[src/rtl/rotor_stack_engine.sv]
// rotor_stack_engine: N-rotor substitution engine with reflector and full double-step stepping.
// Define ROTOR_STACK_PLUGBOARD_EN to add a plugboard stage on input and output.
module rotor_stack_engine #(
  parameter int NUM_ROTORS = 3,
  parameter int ALPHA      = 26,
  parameter int W          = 5,
  parameter int SW         = 3,
  parameter int NOTCH_RST  = 16
) (
  input  logic                  clk,
  input  logic                  reset,
  input  logic                  load,
  input  logic [NUM_ROTORS*W-1:0] pos_in,
  input  logic [NUM_ROTORS*W-1:0] ring_in,
  input  logic [NUM_ROTORS*W-1:0] notch_in,
  input  logic                  wire_we,
  input  logic [SW-1:0]         wire_sel,
  input  logic [W-1:0]          wire_idx,
  input  logic [W-1:0]          wire_val,
  input  logic                  in_valid,
  output logic                  in_ready,
  input  logic [W-1:0]          in_char,
  output logic                  out_valid,
  input  logic                  out_ready,
  output logic [W-1:0]          out_char,
  output logic                  out_err,
  output logic [NUM_ROTORS*W-1:0] pos_out
);
  typedef enum logic [1:0] {IDLE, ENC, OUT} state_t;
  state_t state_q, state_d;
  logic [W-1:0] pos_q [NUM_ROTORS];
  logic [W-1:0] pos_d [NUM_ROTORS];
  logic [W-1:0] ring_q [NUM_ROTORS];
  logic [W-1:0] notch_q [NUM_ROTORS];
  logic [W-1:0] sh [NUM_ROTORS];
  logic [W-1:0] fwd_q [NUM_ROTORS][ALPHA];
  logic [W-1:0] bwd_q [NUM_ROTORS][ALPHA];
  logic [W-1:0] refl_q [ALPHA];
`ifdef ROTOR_STACK_PLUGBOARD_EN
  logic [W-1:0] plug_q [ALPHA];
`endif
  logic [W-1:0] char_q, out_char_q, res, c;
  logic         perr_q, out_err_q, accept, wok;

  function automatic logic inr(input logic [W-1:0] x);
    return {1'b0, x} < (W+1)'(ALPHA);
  endfunction
  function automatic logic [W-1:0] madd(input logic [W-1:0] a, input logic [W-1:0] b);
    logic [W:0] s;
    s = {1'b0, a} + {1'b0, b};
    return s >= (W+1)'(ALPHA) ? W'(s - (W+1)'(ALPHA)) : s[W-1:0];
  endfunction
  function automatic logic [W-1:0] msub(input logic [W-1:0] a, input logic [W-1:0] b);
    return a >= b ? a - b : W'({1'b0, a} + (W+1)'(ALPHA) - {1'b0, b});
  endfunction
  function automatic logic [W-1:0] red(input logic [W-1:0] a);
    return W'({1'b0, a} % (W+1)'(ALPHA));
  endfunction
  function automatic logic [W-1:0] plugmap(input logic [W-1:0] x);
`ifdef ROTOR_STACK_PLUGBOARD_EN
    return plug_q[x];
`else
    return x;
`endif
  endfunction

  assign in_ready  = state_q == IDLE && !load && !wire_we;
  assign accept    = in_valid && in_ready;
  assign out_valid = state_q == OUT;
  assign out_char  = out_char_q;
  assign out_err   = out_err_q;
  assign wok       = wire_we && inr(wire_idx) && inr(wire_val);

  for (genvar i = 0; i < NUM_ROTORS; i++) begin : g_rot
    logic st;
    if (i == 0) begin : g_fast
      assign st = 1'b1;
    end else if (i < NUM_ROTORS - 1) begin : g_mid
      assign st = pos_q[i-1] == notch_q[i-1] || pos_q[i] == notch_q[i];
    end else begin : g_slow
      assign st = pos_q[i-1] == notch_q[i-1];
    end
    assign pos_d[i] = st ? (pos_q[i] == W'(ALPHA - 1) ? '0 : pos_q[i] + 1'b1) : pos_q[i];
    assign sh[i] = msub(pos_q[i], ring_q[i]);
    assign pos_out[i*W +: W] = pos_q[i];
  end

  always_comb begin
    c = plugmap(char_q);
    for (int i = 0; i < NUM_ROTORS; i++) c = msub(fwd_q[i][madd(c, sh[i])], sh[i]);
    c = refl_q[c];
    for (int i = NUM_ROTORS - 1; i >= 0; i--) c = msub(bwd_q[i][madd(c, sh[i])], sh[i]);
    res = plugmap(c);
  end

  always_comb begin
    state_d = load ? IDLE :
              state_q == IDLE ? (accept ? ENC : IDLE) :
              state_q == ENC ? OUT : (out_ready ? IDLE : OUT);
  end

  always_ff @(posedge clk) begin
    if (reset) begin
      for (int r = 0; r < NUM_ROTORS; r++)
        for (int k = 0; k < ALPHA; k++) begin
          fwd_q[r][k] <= W'(k);
          bwd_q[r][k] <= W'(k);
        end
      for (int k = 0; k < ALPHA; k++) refl_q[k] <= W'(k);
`ifdef ROTOR_STACK_PLUGBOARD_EN
      for (int k = 0; k < ALPHA; k++) plug_q[k] <= W'(k);
`endif
    end else if (wok) begin
      for (int r = 0; r < NUM_ROTORS; r++)
        if (wire_sel == SW'(r)) begin
          fwd_q[r][wire_idx] <= wire_val;
          bwd_q[r][wire_val] <= wire_idx;
        end
      if (wire_sel == SW'(NUM_ROTORS)) refl_q[wire_idx] <= wire_val;
`ifdef ROTOR_STACK_PLUGBOARD_EN
      if (wire_sel == SW'(NUM_ROTORS + 1)) begin
        plug_q[wire_idx] <= wire_val;
        plug_q[wire_val] <= wire_idx;
      end
`endif
    end
  end

  always_ff @(posedge clk) begin
    if (reset) begin
      state_q    <= IDLE;
      char_q     <= '0;
      perr_q     <= 1'b0;
      out_char_q <= '0;
      out_err_q  <= 1'b0;
      for (int i = 0; i < NUM_ROTORS; i++) begin
        pos_q[i]   <= '0;
        ring_q[i]  <= '0;
        notch_q[i] <= W'(NOTCH_RST);
      end
    end else begin
      state_q <= state_d;
      if (load) begin
        for (int i = 0; i < NUM_ROTORS; i++) begin
          pos_q[i]   <= red(pos_in[i*W +: W]);
          ring_q[i]  <= red(ring_in[i*W +: W]);
          notch_q[i] <= red(notch_in[i*W +: W]);
        end
      end else if (accept && inr(in_char)) begin
        for (int i = 0; i < NUM_ROTORS; i++) pos_q[i] <= pos_d[i];
      end
      if (accept) begin
        char_q <= in_char;
        perr_q <= !inr(in_char);
      end
      if (state_q == ENC && !load) begin
        out_char_q <= perr_q ? char_q : res;
        out_err_q  <= perr_q;
      end
    end
  end
endmodule

[config.mk]
export PLATFORM = ihp-sg13g2
export DESIGN_NAME = rotor_stack_engine
export DESIGN_NICKNAME = d
export VERILOG_FILES = /design/src/rtl/rotor_stack_engine.sv
export SDC_FILE = /design/constraint.sdc
export NUM_CORES = 2
export LEC_CHECK = 0
export ABC_CLOCK_PERIOD_IN_PS = 14280
export BUFFER_PORTS_ARGS = -buffer_cell sg13g2_buf_1
export CAP_MARGIN = 30
export CORE_AREA = 22 22 481 484
export DETAILED_ROUTE_END_ITERATION = 12
export DIE_AREA = 0 0 503 506
export MAX_ROUTING_LAYER = Metal4
export PLACE_DENSITY = 0.88
export SYNTH_ARGS = -nofsm -noshare
export SYNTH_HDL_FRONTEND = slang
export SYNTH_SLANG_ARGS = --single-unit
[constraint.sdc]
create_clock -name clk -period 14.28 [get_ports clk]
set_input_delay 2.856 -clock clk [delete_from_list [all_inputs] [get_ports clk]]
set_output_delay 2.856 -clock clk [all_outputs]
set_load 0.005 [all_outputs]
==> flow_metrics.tcl <==
set metrics [dict create \
    status "complete, but fails checks" \
    violations "fanout limit, setup timing" \
    synth_area_leader_cell "dfrbpq_1" \
    dieArea_um2 255000 \
    dp_hpwl_mm 245 \
    first_pass_iters 8 \
    yosysWarnings 5 \
    ant_nets 0 \
    hold_viol 0 \
    drv_fanout 1 \
    nets 10900 \
    grt_max_degree 17 \
    tns_ns -25.20 \
    post_drt_wl_per_cell_um 36.4 \
    antenna_found_initial 0 \
    rsz0062_at_grt "yes" \
    drive_above_1_share_pct 8.69 \
    synthCells 8176 \
    setup_viol 5 \
    grt_overflow 0 \
    whs_ns 0.286 \
    die_h_um 506 \
    syn_area_um2 121000 \
    rows 122 \
    clk_pin_slew_ns 0.02 \
    maxSlewViolCount 0 \
    synth.top_cells.by_area "dfrbpq_1 39%, o21ai_1 8.5%, nand2_1 5.5%, mux2_1 4.4%, a21oi_1 4.2%" \
    rr_startpoint "pos_q[0][3]" \
    slowest_delay_ns 0.36 \
    worst_pin_slew_ns 1.20 \
    synth.top_cell.area_share_pct 39.0 \
    fin_skew_ns 0.0383 \
    drc 0 \
    final_cell_mix "2,215 x buf_1, 1,141 x o21ai_1, 964 x tiehi" \
    path_max_fanout 8 \
    timing.fmax_ghz 0.0515 \
    yosysUniqueCellTypes 47 \
    core-area_um2 212000 \
    cts.sinks 964 \
    cts_tree "done" \
    insertion_delay_ns 0.44 \
    end_kind "register" \
    hold_start "fwd_q[0][355]" \
    vias 83600 \
    hp-class "register to register" \
    ys_ff_latch 964 \
    start_util_pct 57.3 \
    min_period_ns 19.42 \
    die_w_um 503 \
    worstSetupPathType "register to register" \
    final_common_cell "buf_1" \
    cap_violations 0 \
    fin_ws_ns -5.14 \
    gp_congestion 0.714 \
    start_kind "register" \
    worst_ep_arrival_time_ns 19.71 \
    nWellTaps 0 \
    setup.worst_path.start "pos_q[0][3]" \
    io_pins 92 \
    crit_top_cell "buf_1" \
    crit_required_ns 14.57 \
    grt_pass1_wl_mm 550 \
    slew_headroom_pct 52.0 \
    areaGrowthSynthToFinish_pct 22.1 \
    drt_iter0_drc 12300 \
    wl_mm 396 \
    grt_pass1_vias 73000 \
    fin_crit_sh_pct 136 \
    io_buffers 86 \
    slowest_stage "nand4_1" \
    htreeDepth 5 \
    clockRootBuffer "buf_16" \
    cts_hold_buf 0 \
    synth_flop_cell "dfrbpq_1" \
    avgSynthCellArea_um2 14.8 \
    fill_cells 8401 \
    clock_path_buffers 4 \
    viasPerCell 7.69 \
    seq_area_frac_synth_pct 39.0 \
    grtUsageTotal_pct 24.7 \
    numCtsBuffers 170 \
    diodes 0 \
]
[logic make-up after synthesis]
| kind of cell | share of synthesized area [%] |
|---|---|
| AO/OA/AOI/OAI | 18.4 |
| flip-flops | 39.0 |
| other | 0.00599 |
| buffers and inverters | 10.3 |
| AND/OR/NAND/NOR | 23.2 |
| multiplexers | 7.61 |
| XOR/XNOR | 1.50 |
[state kept, by name, indices dropped and copies added (netlist names), 5 cells and up]
signal and flops:
bwd_q 390, char_q 5, fwd_q 390, notch_q 10
out_char 5, pos_q 15, refl_q 130, ring_q 15
[timing repair]
item	in CTS	in global routing
setup buffers	181	141
endpoints found under the setup margin	5	5
resized for setup	156	136
pin swaps	207	207
cloned	0	0
[area by class of cell]
class                           count  area [um^2]  share of cell area [%]
Timing Repair Buffer             2709        22600                    15.3
Clock buffer                      177         8030                    5.43
Sequential cell                   964        47200                    31.9
Multi-Input combinational cell   5913        62300                    42.1
Clock inverter                      1         10.9                 0.00736
Inverter                          150          826                   0.558
Tie cell                          964         7000                    4.73
[worst max-delay path, delay by kind of cell (launching register included)]
kind	cells	cell delay, ns
AOI/OAI and AO/OA	34	5.72
muxes	5	1.11
DFF	1	0.19
and+or+nand+nor	40	5.41
buffers and inverters	49	5.66
xor gates and xnor gates	8	1.13
[path summary, 6_finish.rpt]
| kind | end | depth (start not counted) | slack, ns |
|---|---|---|---|
| hold reg to reg | fwd_q[0][355] | 2 | 0.29 |
| setup reg to reg | out_char[2] | 136 | -5.14 |
| setup / recovery | out_char[2] | 136 | -5.14 |
| hold / removal | fwd_q[0][355] | 2 | 0.29 |
[per-stage QoR]
step / setup WS, ns / cells / utilization (%) / area [um^2]
6_report: -5.14 / 10900 / 69.9 / 148000
5_1_grt: -5.54 / 10900 / 69.9 / 148000
4_1_cts: -2.48 / 10700 / 69.1 / 146000
3_5_place_dp: -3.04 / 10400 / 64.3 / 136000
3_3_place_gp: -2.38 / 10400 / 64.3 / 136000
2_1_floorplan: -1.39 / 9139 / - / 128000
[routing by layer]
layer / part of all wire [%] / wire (um) / GRT usage, % / vias up
Metal4: 22 / 85200 / 4.44 / 0
Metal5: 0 / 0 / - / -
Metal2: 40 / 160000 / 45.0 / 38100
Metal1: - / - / - / 34100
Metal3: 38 / 151000 / 24.6 / 11500
[synthesized netlist by cell type (all sizes together) (99+ instances only)]
library cell,number
mux4,99
a221oi,223
nand3,486
nand2b,113
nor4,106
inv,150
a21o,172
nor2,416
buf,1148
a21oi,583
mux2,300
a22oi,101
dfrbpq,964
xnor2,103
nand2,925
o21ai,1141
nor3,458
nand4,116
and2,186
Power is not shown: default switching activity piles up to over one toggle a cycle in this logic, so the estimate is an artifact.
